[src/rtl/vga_scan_gen.sv]
// vga_scan_gen
//   VGA raster timing generator and pixel output stage (640x480@60 Hz by
//   default). Divides clk down to a pixel tick, runs the horizontal and
//   vertical counters, publishes the visible coordinate to the drawing
//   logic, and registers the blanked colour and sync pins for the connector.
//
//   Build option: define VGA_BORDER_EN to force a 1-pixel white border
//   (12'hFFF) around the visible area, overriding pixel_rgb there.
//
// Ports
//   clk          in   system clock
//   rst_n        in   synchronous active-low reset
//   pixel_rgb    in   {R,G,B} 4 bits each for the current scan_x/scan_y
//   scan_x       out  visible column, 0 outside active video
//   scan_y       out  visible row, 0 outside active video
//   active       out  counters are inside the visible area
//   pix_en       out  one-clk pixel tick
//   frame_start  out  one-clk pulse as the counters return to (0,0)
//   hsync/vsync  out  active-low syncs, registered
//   vga_r/g/b    out  registered, blanked colour
module vga_scan_gen #(
    parameter int unsigned CLK_DIV = 4,
    parameter int unsigned H_VIS   = 640,
    parameter int unsigned H_FP    = 16,
    parameter int unsigned H_SYNC  = 96,
    parameter int unsigned H_BP    = 48,
    parameter int unsigned V_VIS   = 480,
    parameter int unsigned V_FP    = 10,
    parameter int unsigned V_SYNC  = 2,
    parameter int unsigned V_BP    = 33
) (
    input  logic        clk,
    input  logic        rst_n,
    input  logic [11:0] pixel_rgb,
    output logic [9:0]  scan_x,
    output logic [8:0]  scan_y,
    output logic        active,
    output logic        pix_en,
    output logic        frame_start,
    output logic        hsync,
    output logic        vsync,
    output logic [3:0]  vga_r,
    output logic [3:0]  vga_g,
    output logic [3:0]  vga_b
);

    localparam logic [3:0] DIV_LAST   = 4'(CLK_DIV - 1);
    localparam logic [9:0] H_LAST     = 10'(H_VIS + H_FP + H_SYNC + H_BP - 1);
    localparam logic [9:0] V_LAST     = 10'(V_VIS + V_FP + V_SYNC + V_BP - 1);
    localparam logic [9:0] H_VIS_END  = 10'(H_VIS);
    localparam logic [9:0] V_VIS_END  = 10'(V_VIS);
    localparam logic [9:0] H_SYNC_BEG = 10'(H_VIS + H_FP);
    localparam logic [9:0] H_SYNC_END = 10'(H_VIS + H_FP + H_SYNC);
    localparam logic [9:0] V_SYNC_BEG = 10'(V_VIS + V_FP);
    localparam logic [9:0] V_SYNC_END = 10'(V_VIS + V_FP + V_SYNC);

    logic [3:0]  r_div;
    logic [9:0]  r_h_cnt;
    logic [9:0]  r_v_cnt;
    logic        r_hsync;
    logic        r_vsync;
    logic        r_frame_start;
    logic [11:0] r_rgb;

    logic        w_pix_en;
    logic        w_active;
    logic        w_h_wrap;
    logic        w_v_wrap;
    logic        w_hs_region;
    logic        w_vs_region;
    logic [11:0] w_rgb_next;

    assign w_pix_en    = (r_div == DIV_LAST);
    assign w_h_wrap    = (r_h_cnt == H_LAST);
    assign w_v_wrap    = (r_v_cnt == V_LAST);
    assign w_active    = (r_h_cnt < H_VIS_END) && (r_v_cnt < V_VIS_END);
    assign w_hs_region = (r_h_cnt >= H_SYNC_BEG) && (r_h_cnt < H_SYNC_END);
    assign w_vs_region = (r_v_cnt >= V_SYNC_BEG) && (r_v_cnt < V_SYNC_END);

`ifdef VGA_BORDER_EN
    localparam logic [9:0] H_VIS_LAST = 10'(H_VIS - 1);
    localparam logic [9:0] V_VIS_LAST = 10'(V_VIS - 1);

    logic w_border;

    // Border only matters inside the visible area; blanking still wins.
    assign w_border   = (r_h_cnt == '0) || (r_h_cnt == H_VIS_LAST) ||
                        (r_v_cnt == '0) || (r_v_cnt == V_VIS_LAST);
    assign w_rgb_next = !w_active ? '0 : (w_border ? '1 : pixel_rgb);
`else
    assign w_rgb_next = w_active ? pixel_rgb : '0;
`endif

    always_ff @(posedge clk) begin
        if (!rst_n) begin
            r_div         <= '0;
            r_h_cnt       <= '0;
            r_v_cnt       <= '0;
            r_hsync       <= 1'b1;
            r_vsync       <= 1'b1;
            r_frame_start <= 1'b0;
            r_rgb         <= '0;
        end else begin
            // Registered so the pulse lines up with the counters at (0,0).
            r_frame_start <= w_pix_en && w_h_wrap && w_v_wrap;
            if (w_pix_en) begin
                r_div   <= '0;
                // Output stage samples the position being left, so colour
                // and syncs trail scan_x/scan_y by exactly one pixel.
                r_rgb   <= w_rgb_next;
                r_hsync <= ~w_hs_region;
                r_vsync <= ~w_vs_region;
                if (w_h_wrap) begin
                    r_h_cnt <= '0;
                    r_v_cnt <= w_v_wrap ? '0 : r_v_cnt + 10'd1;
                end else begin
                    r_h_cnt <= r_h_cnt + 10'd1;
                end
            end else begin
                r_div <= r_div + 4'd1;
            end
        end
    end

    assign pix_en      = w_pix_en;
    assign active      = w_active;
    assign scan_x      = w_active ? r_h_cnt : '0;
    assign scan_y      = w_active ? r_v_cnt[8:0] : '0;
    assign frame_start = r_frame_start;
    assign hsync       = r_hsync;
    assign vsync       = r_vsync;
    assign vga_r       = r_rgb[11:8];
    assign vga_g       = r_rgb[7:4];
    assign vga_b       = r_rgb[3:0];

endmodule

[config.mk]
export PLATFORM = asap7
export DESIGN_NAME = vga_scan_gen
export DESIGN_NICKNAME = d
export VERILOG_FILES = /design/src/rtl/vga_scan_gen.sv
export SDC_FILE = /design/constraint.sdc
export NUM_CORES = 1
export LEC_CHECK = 0
export ABC_AREA = 1
export BUFFER_PORTS_ARGS = -buffer_cell BUFx2_ASAP7_75t_R
export CORE_MARGIN = 2.5
export CORE_UTILIZATION = 58
export CORNER = TC
export CTS_BUF_LIST = BUFx8_ASAP7_75t_R
export DETAILED_ROUTE_END_ITERATION = 10
export PLACE_DENSITY = 0.89
export SYNTH_ARGS = -nofsm -noshare
export SYNTH_HDL_FRONTEND = slang
export SYNTH_SLANG_ARGS = --single-unit
[constraint.sdc]
# times in ps, capacitances in fF
create_clock -name clk -period 308 [get_ports clk]
set_input_delay 46.2 -clock clk [delete_from_list [all_inputs] [get_ports clk]]
set_output_delay 46.2 -clock clk [all_outputs]
set_load 5 [all_outputs]
# --- Word level (Yosys, flattened, before mapping) ---
# Cells that the tools add are included.
totals:
  word_cells: 34
  reg_bits: 39
  in_bits: 14
  output_inout_bits: 36
op_classes:
  n_eq_ne: 3
  magnitude_cmp: 6
  muxes: 5
  bitwise: 3
  n_addsub: 3
  reduce_logical: 7
ops:
  columns: ["cell", "count"]
  rows:
  - ["2-to-1 mux 10 bit", 3]
  - ["adder 10 x 1 -> 10 bit (second input constant)", 2]
  - ["== test 10 bit (second input constant)", 2]
  - ["< comparator 10 bit (second input constant)", 2]
  - ["< comparator 10 x 9 -> 1 bit (second input constant)", 2]
  - ["2-to-1 mux 12 bit", 1]
  - [">= comparator 10 bit (second input constant)", 1]
  - [">= comparator 10 x 9 -> 1 bit (second input constant)", 1]
  - ["2-to-1 mux 9 bit", 1]
  - ["logical AND 1 bit", 5]
  - ["adder 4 x 1 -> 4 bit (second input constant)", 1]
  - ["== test 4 x 2 -> 1 bit (second input constant)", 1]
  - ["inverter 1 bit", 3]
  - ["AND reduction 2 bit", 1]
  - ["OR reduction 2 bit", 1]

# --- Longest topological paths before layout ---
# Gate-level depths: netlist (run 1).
depth:
  word_depth: 3
  mapped_depth: 8

# --- Least setup slack after synthesis (run 1) ---
# OpenSTA, ideal clock, no wires.
synth_path:
  kind: "reg-to-output"
  start: "register r_v_cnt[6]"
  end: "output scan_x[0]"
  t_required_ps: 261.8
  setup_slack_ps: 28.5
  n_path_buf: 2
  path_stages_with_launch: 7
  arrival_ps: 233.3
  path_cell_list: "DFFHQNx1 NOR2x1 AND3x1 OR4x1 BUFx3 BUFx4f NOR2x1"
synth_via:
  elab_chain_cells: 3
synth_rtl:
  columns: ["item", "line", "rtl"]
  rows:
  - ["start: declaration", "59", "logic [9:0] r_v_cnt;"]
  - ["start signal: assignment", "115", "r_v_cnt <= w_v_wrap ? '0 : r_v_cnt + 10'd1;"]
  - ["< comparator 10 x 9 -> 1 bit", "76", "assign w_active = (r_h_cnt < H_VIS_END) && (r_v_cnt < V_VIS_END);"]
  - ["logical AND 1 bit", "76", null]
  - ["2-to-1 mux 10 bit", "127", "assign scan_x = w_active ? r_h_cnt : '0;"]
  - ["end: declaration", "35", "output logic [9:0] scan_x,"]
# No other way between the ends.

# --- Worst setup path in the final report (run 1) ---
layout_path:
  start: "register r_v_cnt[7]"
  end: "output scan_x[3]"
# Same word-level chain as after synthesis.

==> results of run 1 <==
-- synthesized netlist by cell type (all sizes together) --
| library cell | number |
|---|---|
| DFFHQN | 39 |
| OAI21 | 20 |
| BUF | 10 |
| OA21 | 4 |
| OR4 | 1 |
| NAND3 | 5 |
| INV | 39 |
| OR3 | 2 |
| AND3 | 15 |
| AOI221 | 1 |
| AOI22 | 3 |
| NOR3 | 6 |
| OA211 | 3 |
| NAND2 | 53 |
| AND2 | 6 |
| NOR2 | 50 |
| OAI22 | 2 |
| XOR2 | 2 |
| AND4 | 1 |
| AOI21 | 11 |
| AO21 | 2 |
| OR2 | 1 |
-- sequential cells by signal (all words and copies together) (netlist names) --
signal	cells
r_rgb	12
r_div	4
vsync	1
hsync	1
r_v_cnt	10
r_h_cnt	10
frame_start	1
-- routing by layer --
metal  share of wire [%]  track usage (%)  vias up
M7                     0                0        -
M6                     0                0        0
M5                   4.4             1.88        0
M4                    11             2.46       39
M3                    53             11.2      149
M2                    32             10.2     1321
M1                     -                -      994
-- what timing repair did --
item | 4_1_cts | 5_1_grt
hold endpoints to repair | 0 | 0
endpoints found under the setup margin | 20 | 20
setup buffers | 5 | 2
pin swaps | 2 | 4
resized for setup | 25 | 26
gates cloned | 1 | 0
-- worst max-delay path by stage --
stage | start | endpoint | slack [ps] | depth (start not counted)
after floorplan | r_v_cnt[6]$_SDFFE_PN0P_ | scan_x[0] | 28 | 6
after global placement | r_v_cnt[8]$_SDFFE_PN0P_ | scan_y[5] | 32 | 6
after detailed placement | r_v_cnt[8]$_SDFFE_PN0P_ | scan_y[6] | 28 | 6
after CTS | r_v_cnt[7]$_SDFFE_PN0P_ | scan_x[3] | -13 | 6
after global routing | r_h_cnt[9]$_SDFFE_PN0P_ | scan_x[3] | -19 | 6
final | r_v_cnt[7]$_SDFFE_PN0P_ | scan_x[3] | -11 | 6
-- cell families after synthesis --
| family | synth area share (%) |
|---|---|
| DFF | 33.9 |
| xor gates and xnor gates | 0.955 |
| and+or+nand+nor | 40.3 |
| buffers and inverters | 8.55 |
| AOI/OAI and AO/OA | 16.3 |
-- metrics by stage --
stage	util [%]	power, mW	hold slack, ps	instance area, sq um
floorplan	-	0.182	52.0	33.6
global placement	70.1	0.189	53.8	38.7
detailed placement	70.1	0.190	54.3	38.7
CTS	73.9	0.300	20.4	40.7
global route	76.0	0.305	20.2	41.9
finish	76.0	0.300	19.9	41.9
-- final cells by class --
| type | count | share of cell area [%] |
|---|---|---|
| multi-input cells | 188 | 47.3 |
| flip-flops and latches | 39 | 27.1 |
| repair buffers | 67 | 14.8 |
| inverters | 39 | 4.31 |
| well taps | 54 | 3.76 |
| clock buffers | 5 | 2.09 |
| clock inverters | 3 | 0.557 |
-- power breakdown --
part	switching [mW]	leakage [nW]	internal, mW	total (mW)
combinational	0.0181	33.8	0.00955	0.0276
sequential	0.00219	8.55	0.155	0.157
clock	0.0561	1.45	0.0595	0.116
total	0.0764	43.8	0.224	0.300
-- cells in the final DEF, fill, tap and decap left out, types with 3 or more instances in the layout --
cell type  netlist  final
BUFx6f           2     11
AND2x2           6      6
AOI22x1          3      3
INVx2            3      5
OA211x2          3      3
OAI21x1         20     20
DFFHQNx1        39     39
BUFx8            0      5
NOR2x1          45     37
NOR2x2           5     13
INVx1           35     34
NAND2x2          3      3
AOI21x1         11     11
NOR3x1           6      6
BUFx3            2     25
NAND3x1          5      5
AND3x1          15     14
NAND2x1         50     50
OA21x2           4      4
BUFx2            2     29
-- worst register-to-register path: cells and delay by family, from the launching register on --
| kind | cells | stage delay [ps] |
|---|---|---|
| DFF | 1 | 67 |
| and+or+nand+nor | 5 | 167 |
| AOI/OAI and AO/OA | 1 | 23 |
==> reports/metrics.yaml, run 1 <==
placed_design:
  routabilityCongestion: 0.536
  place_inst: 379
  dp_worst_setup_slack_ps: 27.9
  dpl.hpwl_microns: 537
  io_buffers: 49
route:
  drtIter0Drc: 55
  route.m3.wl_microns: 396
  wl_microns: 747
  drt-m2-wl_microns: 238
  detail-route-antenna-nets: 0
  wire_per_inst_microns: 1.89
  via_per_inst: 6.34
  drc: 0
  vias: 2503
  drtPass1Iterations: 3
  wl_m4_microns: 79
yosys:
  synth_area_per_cell_sq_um: 0.122
  yosys.cell_types.count: 29
  yosysTopAreaCellShare_pct: 33.9
  synth_top_area_cell: "DFFHQNx1"
  yosysSeqAreaShare_pct: 33.9
  yosys_warnings: 1
  synth_fp_nets: 290
  synthTopCellsByArea: "DFFHQNx1 34%, NAND2x1 13%, NOR2x1 12%"
  ys_ff_latch: 39
  synthCells: 276
  syn-cell-area_sq_um: 33.6
final_layout:
  nNetsFinal: 354
  seqCellArea_sq_um: 11.4
  multiInputGateArea_sq_um: 19.8
  drive_gt1_share_pct: 33.1
  fillCellCount: 269
  area_delta_synth_final_pct: 24.7
  finalNonFillerCells: 395
  diodes: 0
global_route:
  grt_pass1_wl_mm: 1.11
  grt_pass1_vias: 2357
  grt.overflow.total: 0
  track_usage_pct: 5.32
  grt_max_degree: 16
sta:
  slew_viol_final: 0
  post-route-min-period_ps: 319
  setup_violations: 20
  relSlewSlack_pct: 79.4
  post-route-period-util_pct: 104
  fmax_ghz: 3.13
  setup_ws_ps: -11.0
  finalHoldViolations: 0
  setup_tns_ps: -172
  rsz0062_at_grt: "true"
  tightest_slew_ps: 65.9
  skew_ps: 2.37
critical_path:
  cp-end-kind: "primary output"
  cpPeakStageDelay_ps: 58
  path_cells: "NOR2x1 -> AND3x2 -> OR4x1 -> BUFx10 -> NOR2x1 -> BUFx3"
  cp.required_ps: 262
  worst-path-buf-inv: 2
  startpoint_type: "flip-flop"
  critical_path_class: "flip-flop to primary output"
  crit_slowest_cell: "DFFHQNx1"
  crit_top_cell: "NOR2x1"
  reg2reg_depth: 6
  r2r_slack_ps: 36
  crit_family: "simple AND/OR/NAND/NOR gates"
  reg2reg_to: "r_v_cnt[0]$_SDFFE_PN0P_"
  crit_arrival_ps: 273
  r2r_start: "r_div[0]$_SDFF_PP0_"
  path_max_fanout: 12
clock_tree:
  cts_buffer_depth: 2
  cts_tree: "built"
  cts.sinks: 39
  cts-buffers-inserted: 5
  clkLatencyLatePin_ps: 48
  cts_max_level: 2
  path_clk_slew_ps: 18
  postCtsHoldBufs: 0
  cts_root_buf: "BUFx8"
power:
  power.density_mw_per_mm2: 7160
  cellLeakagePower_nw: 43.8
  ir_drop_mv: 2.58
hold_path:
  hold_depth: 3
  worstHoldStart: "pixel_rgb[10]"
  hold_end: "r_rgb[10]$_SDFFE_PN0P_"
  worstHoldPathType: "input port to flip-flop"
outcome:
  status: "finished with violations"
  failed_checks: "negative setup slack"
floorplanning:
  io_pins: 50
  die_area_sq_um: 159
  rows: 27
  die_w_microns: 12.6
  core_sq_um: 55.1
  start_util_pct: 61.0
  die_h_microns: 12.6
job:
  cap_violations: 0
Power figures use the tool's default switching activity.
==> run 2, diff against run 1 <==
Settings changed: CORE_UTILIZATION 58 to 39, PLACE_DENSITY 0.89 to 0.66.
==> reports/metrics.yaml, run 2 (synthesized netlist as in run 1, its figures left out) <==
outcome:
  status: "finished with violations"
  failed_checks: "negative setup slack"
critical_path:
  crit_slowest_cell: "DFFHQNx1"
  cpPeakStageDelay_ps: 67  # +9 ps
  crit_top_cell: "NOR2x1"
  path_cells: "NOR2x1 -> OR4x1 -> BUFx10 -> NOR2x1 -> BUFx3"
  crit_arrival_ps: 273  # about the same
  startpoint_type: "flip-flop"
  crit_family: "simple AND/OR/NAND/NOR gates"
  cp.required_ps: 262  # about the same
  path_max_fanout: 13  # +1
  critical_path_class: "flip-flop to primary output"
  cp-end-kind: "primary output"
  worst-path-buf-inv: 2  # unchanged
global_route:
  grt_max_degree: 16  # unchanged
  grt_pass1_vias: 2268  # -3.8%
  grt.overflow.total: 0  # unchanged
  track_usage_pct: 4.22  # -1.1 points
  grt_pass1_wl_mm: 1.13  # +1.4%
route:
  drtIter0Drc: 43  # -22%
  via_per_inst: 5.72  # -9.7%
  drc: 0  # unchanged
  wire_per_inst_microns: 1.71  # -9.3%
  drtPass1Iterations: 2  # -1
  vias: 2328  # -7.0%
  detail-route-antenna-nets: 0  # unchanged
  wl_microns: 698  # -6.6%
floorplanning:
  io_pins: 50  # unchanged
  die_area_sq_um: 204  # +28%
  core_sq_um: 82.3  # +49%
  die_w_microns: 14.3  # +13%
  die_h_microns: 14.3  # +13%
  start_util_pct: 40.8  # -20 points
  rows: 33  # +22%
power:
  ir_drop_mv: 2.39  # -7.3%
  p_total_mw: 0.305  # +1.8%
  cellLeakagePower_nw: 41.2  # -6.1%
  power.density_mw_per_mm2: 7400  # +3.3%
placed_design:
  io_buffers: 49  # unchanged
  dpl.hpwl_microns: 552  # +2.8%
  routabilityCongestion: 0.538  # +0.41%
sta:
  setup_ws_ps: -11.3  # -0.271 ps
  slew_viol_final: 0  # unchanged
  post-route-period-util_pct: 104  # about the same
  post-route-min-period_ps: 319  # +0.271 ps
  fin_worst_hold_slack_ps: 21.2  # +1.23 ps
  fmax_ghz: 3.13  # about the same
  tightest_slew_ps: 66.6  # +0.660 ps
  finalHoldViolations: 0  # unchanged
  skew_ps: 2.36  # -0.00267 ps
  rsz0062_at_grt: "true"
  setup_violations: 17  # -15%
  relSlewSlack_pct: 79.2  # -0.21 points
final_layout:
  nNetsFinal: 354  # unchanged
  final_cell_mix: "50 x NAND2x1, 45 x NOR2x1, 39 x DFFHQNx1, 35 x BUFx3, 34 x INVx1"
  reg_top3: "r_rgb (12), r_h_cnt (10), r_v_cnt (10)"
  diodes: 0  # unchanged
  area_delta_synth_final_pct: 22.9
  top_register: "r_rgb"
  final_common_cell: "NAND2x1"
  largest_register_ffs: 12  # unchanged
  drive_gt1_share_pct: 30.8  # -2.3 points
clock_tree:
  cts.sinks: 39  # unchanged
  clkLatencyLatePin_ps: 48  # about the same
  cts_root_buf: "BUFx8"
  cts_buffer_depth: 2  # unchanged
  postCtsHoldBufs: 0  # unchanged
  cts-buffers-inserted: 5  # unchanged
  cts_tree: "built"
  cts_max_level: 2  # unchanged
  path_clk_slew_ps: 16  # -2 ps
hold_path:
  worstHoldPathType: "input port to flip-flop"
job:
  cap_violations: 0  # unchanged
[run 2: per-stage QoR]
stage / setup TNS (ps) / util [%] / std cells / cell area (sq um) / setup WS (ps)
final: -128 / 50.2 / 407 / 41.3 / -11.3
after global routing: -317 / 50.2 / 407 / 41.3 / -22.3
after CTS: -188 / 49.9 / 406 / 41.0 / -11.7
after detailed placement: 0 / 47.5 / 393 / 39.1 / 26.8
after global placement: 0 / 47.5 / 393 / 39.1 / 28.4
after floorplan: 0 / - / 276 / 33.6 / 28.5
[run 2: layout make-up]
cell class / count / area [sq um]
clock buffers: 6 / 1.05
well taps: 66 / 1.92
flip-flops and latches: 39 / 11.4
fillers: 435 / 41.0
clock inverters: 2 / 0.131
inverters: 39 / 1.81
repair buffers: 67 / 5.63
multi-input cells: 188 / 19.4
[run 2: worst reg2reg max path, delay by kind of cell (launching register included)]
| family | cells | stage delay (ps) |
|---|---|---|
| flip-flops | 1 | 67 |
| AO/OA/AOI/OAI | 1 | 21 |
| AND/OR/NAND/NOR | 5 | 164 |
[run 2: path summary, 6_finish.rpt]
path / cells after the start / startpoint / to / slack [ps]
worst max-delay path: 5 / r_h_cnt[8]$_SDFFE_PN0P_ / scan_x[3] / -11
worst min-delay path: 3 / pixel_rgb[1] / r_rgb[1]$_SDFFE_PN0P_ / 21
worst min register to register: 1 / vsync$_SDFFE_PN1P_ / vsync$_SDFFE_PN1P_ / 55
worst max register to register: 6 / r_div[0]$_SDFF_PP0_ / r_v_cnt[0]$_SDFFE_PN0P_ / 42
[run 2: where the power goes]
| part | switching [mW] | internal (mW) | leakage (nW) | total (mW) |
|---|---|---|---|---|
| Clock | 0.0531 | 0.0682 | 1.56 | 0.121 |
| Sequential | 0.00219 | 0.155 | 8.55 | 0.157 |
| Combinational | 0.0177 | 0.00943 | 31.1 | 0.0272 |
| Total | 0.0730 | 0.232 | 41.2 | 0.305 |
[run 2: per-layer routing]
layer / up-vias / GRT usage, % / wire length, microns
M1: 994 / - / -
M2: 1201 / 8.32 / 262
M3: 92 / 8.37 / 335
M4: 41 / 2.12 / 61
M5: 0 / 1.76 / 38
M6: 0 / 0 / 0
M7: - / 0 / 0
[run 2: repair_timing]
item,in CTS,in global routing
pin swaps,2,1
resized for setup,16,8
setup endpoints to repair,20,20
cloned,1,0
setup buffers,4,1
==> run 3, diff against run 2 <==
Settings changed: CORE_MARGIN 2.5 to 3.
==> reports/metrics.yaml, run 3 (synthesized netlist as in run 1, its figures left out) <==
outcome:
  status: "finished with violations"
  failed_checks: "negative setup slack"
placed_design:
  place_area_sq_um: 38.9  # -0.45%
  io_buffers: 49  # unchanged
  routabilityCongestion: 0.530  # -1.6%
  dp_worst_setup_slack_ps: 27.5  # +0.708 ps
  place_inst: 391  # -0.51%
  dpl.hpwl_microns: 578  # +4.6%
sta:
  relSlewSlack_pct: 78.5  # -0.67 points
  setup_violations: 19  # +2
  post-route-min-period_ps: 314  # -5.04 ps
  finalHoldViolations: 0  # unchanged
  rsz0062_at_grt: "true"
  fmax_ghz: 3.18  # +1.6%
  skew_ps: 2.40  # +0.0379 ps
  tightest_slew_ps: 68.7  # +2.13 ps
  setup_ws_ps: -6.28  # +5.04 ps
  slew_viol_final: 0  # unchanged
  post-route-period-util_pct: 102  # -1.6 points
  setup_tns_ps: -95.1  # +32.4 ps
  fin_worst_hold_slack_ps: 21.3  # +0.162 ps
floorplanning:
  rows: 33  # unchanged
  core_sq_um: 82.3  # unchanged
  io_pins: 50  # unchanged
  die_area_sq_um: 233  # +14%
  die_h_microns: 15.3  # +7.0%
  start_util_pct: 40.8  # unchanged
  die_w_microns: 15.3  # +7.0%
final_layout:
  drive_gt1_share_pct: 30.3  # -0.50 points
  finalNonFillerCells: 406  # -0.25%
  nNetsFinal: 354  # unchanged
  largest_register_ffs: 12  # unchanged
  final_core_util_pct: 50.1  # about the same
  top_register: "r_rgb"
  diodes: 0  # unchanged
  final_cell_mix: "50 x NAND2x1, 45 x NOR2x1, 39 x DFFHQNx1, 35 x INVx1, 34 x BUFx3"
  reg_top3: "r_rgb (12), r_h_cnt (10), r_v_cnt (10)"
  final_cell_area_sq_um: 41.2  # about the same
  final_common_cell: "NAND2x1"
  area_delta_synth_final_pct: 22.8  # about the same
job:
  cap_violations: 0  # unchanged
route:
  drt-m2-wl_microns: 246  # -6.1%
  drtIter0Drc: 24  # -44%
  detail-route-antenna-nets: 0  # unchanged
  route.m3.wl_microns: 339  # +1.2%
  wl_microns: 724  # +3.7%
  vias: 2351  # +0.99%
  drtPass1Iterations: 3  # +1
  wl_m4_microns: 80  # +31%
  drc: 0  # unchanged
  wire_per_inst_microns: 1.78  # +4.0%
  via_per_inst: 5.79  # +1.2%
clock_tree:
  clkLatencyLatePin_ps: 48  # about the same
  cts_max_level: 2  # unchanged
  cts.sinks: 39  # unchanged
  cts-buffers-inserted: 5  # unchanged
  cts_tree: "built"
  cts_buffer_depth: 2  # unchanged
  cts_root_buf: "BUFx8"
  path_clk_slew_ps: 16  # about the same
power:
  power.density_mw_per_mm2: 7310  # -1.2%
  ir_drop_mv: 2.28  # -4.8%
  cellLeakagePower_nw: 41.2  # +0.16%
  p_total_mw: 0.302  # -1.3%
critical_path:
  cp.required_ps: 262  # about the same
  crit_arrival_ps: 268  # -5 ps
  reg2reg_to: "r_v_cnt[0]$_SDFFE_PN0P_"
  startpoint_type: "flip-flop"
  reg2reg_depth: 6  # unchanged
  setup.worst_path.start: "r_h_cnt[8]$_SDFFE_PN0P_"
  path_max_fanout: 10  # -3
  critical_path_class: "flip-flop to primary output"
  r2r_start: "r_div[0]$_SDFF_PP0_"
  cp-end-kind: "primary output"
  r2r_slack_ps: 40  # about the same
  crit_path_end: "scan_y[2]"
global_route:
  grt_pass1_wl_mm: 1.13  # about the same
  grt_max_degree: 16  # unchanged
  grt_pass1_vias: 2203  # -2.9%
  track_usage_pct: 3.84  # -0.38 points
  grt.overflow.total: 0  # unchanged
hold_path:
  worstHoldPathType: "input port to flip-flop"
-- run 3: timing repair --
action / CTS / global route
endpoints found under the setup margin: 20 / 20
gates resized for setup: 27 / 0
pin swaps: 2 / 2
setup buffers: 6 / 1
gates cloned: 1 / 0
hold buffers: 0 / 0
hold endpoints to repair: 0 / 0
-- run 3: routing by layer --
metal | track usage, % | part of all wire (%) | up-vias
M7 | 0 | 0 | -
M4 | 1.96 | 11 | 36
M6 | 0 | 0 | 0
M1 | - | - | 993
M2 | 7.36 | 34 | 1213
M5 | 2.18 | 7.7 | 0
M3 | 7.33 | 47 | 109
-- run 3: worst min-delay path by stage --
stage          depth (start not counted)          startpoint                      to  slack (ps)
2_1_floorplan                          1  vsync$_SDFFE_PN1P_      vsync$_SDFFE_PN1P_          52
3_5_place_dp                           1  vsync$_SDFFE_PN1P_      vsync$_SDFFE_PN1P_          54
6_report                               3        pixel_rgb[0]   r_rgb[0]$_SDFFE_PN0P_          21
4_1_cts                                3        pixel_rgb[8]   r_rgb[8]$_SDFFE_PN0P_          21
5_1_grt                                3       pixel_rgb[11]  r_rgb[11]$_SDFFE_PN0P_          20
3_3_place_gp                           1  vsync$_SDFFE_PN1P_      vsync$_SDFFE_PN1P_          54
-- run 3: where the power goes --
part	total, mW	switching (mW)	internal, mW
clock	0.117	0.0502	0.0669
sequential	0.157	0.00219	0.155
combinational	0.0273	0.0179	0.00943
total	0.302	0.0703	0.231
-- run 3: area by class of cell --
cell class,count,area (sq um)
fill,471,41.0
multi-input combinational,188,19.4
inverter,39,1.79
tap,66,1.92
clock inverter,1,0.0583
sequential,39,11.4
timing repair buffer,67,5.69
clock buffer,6,1.05
-- run 3: worst max-delay path: stages (launching register included) --
cell and delay [ps]:
DFFHQNx1 66, NOR2x1 28, OR4x1 53, BUFx10 33, NOR2x1 12, BUFx3 25
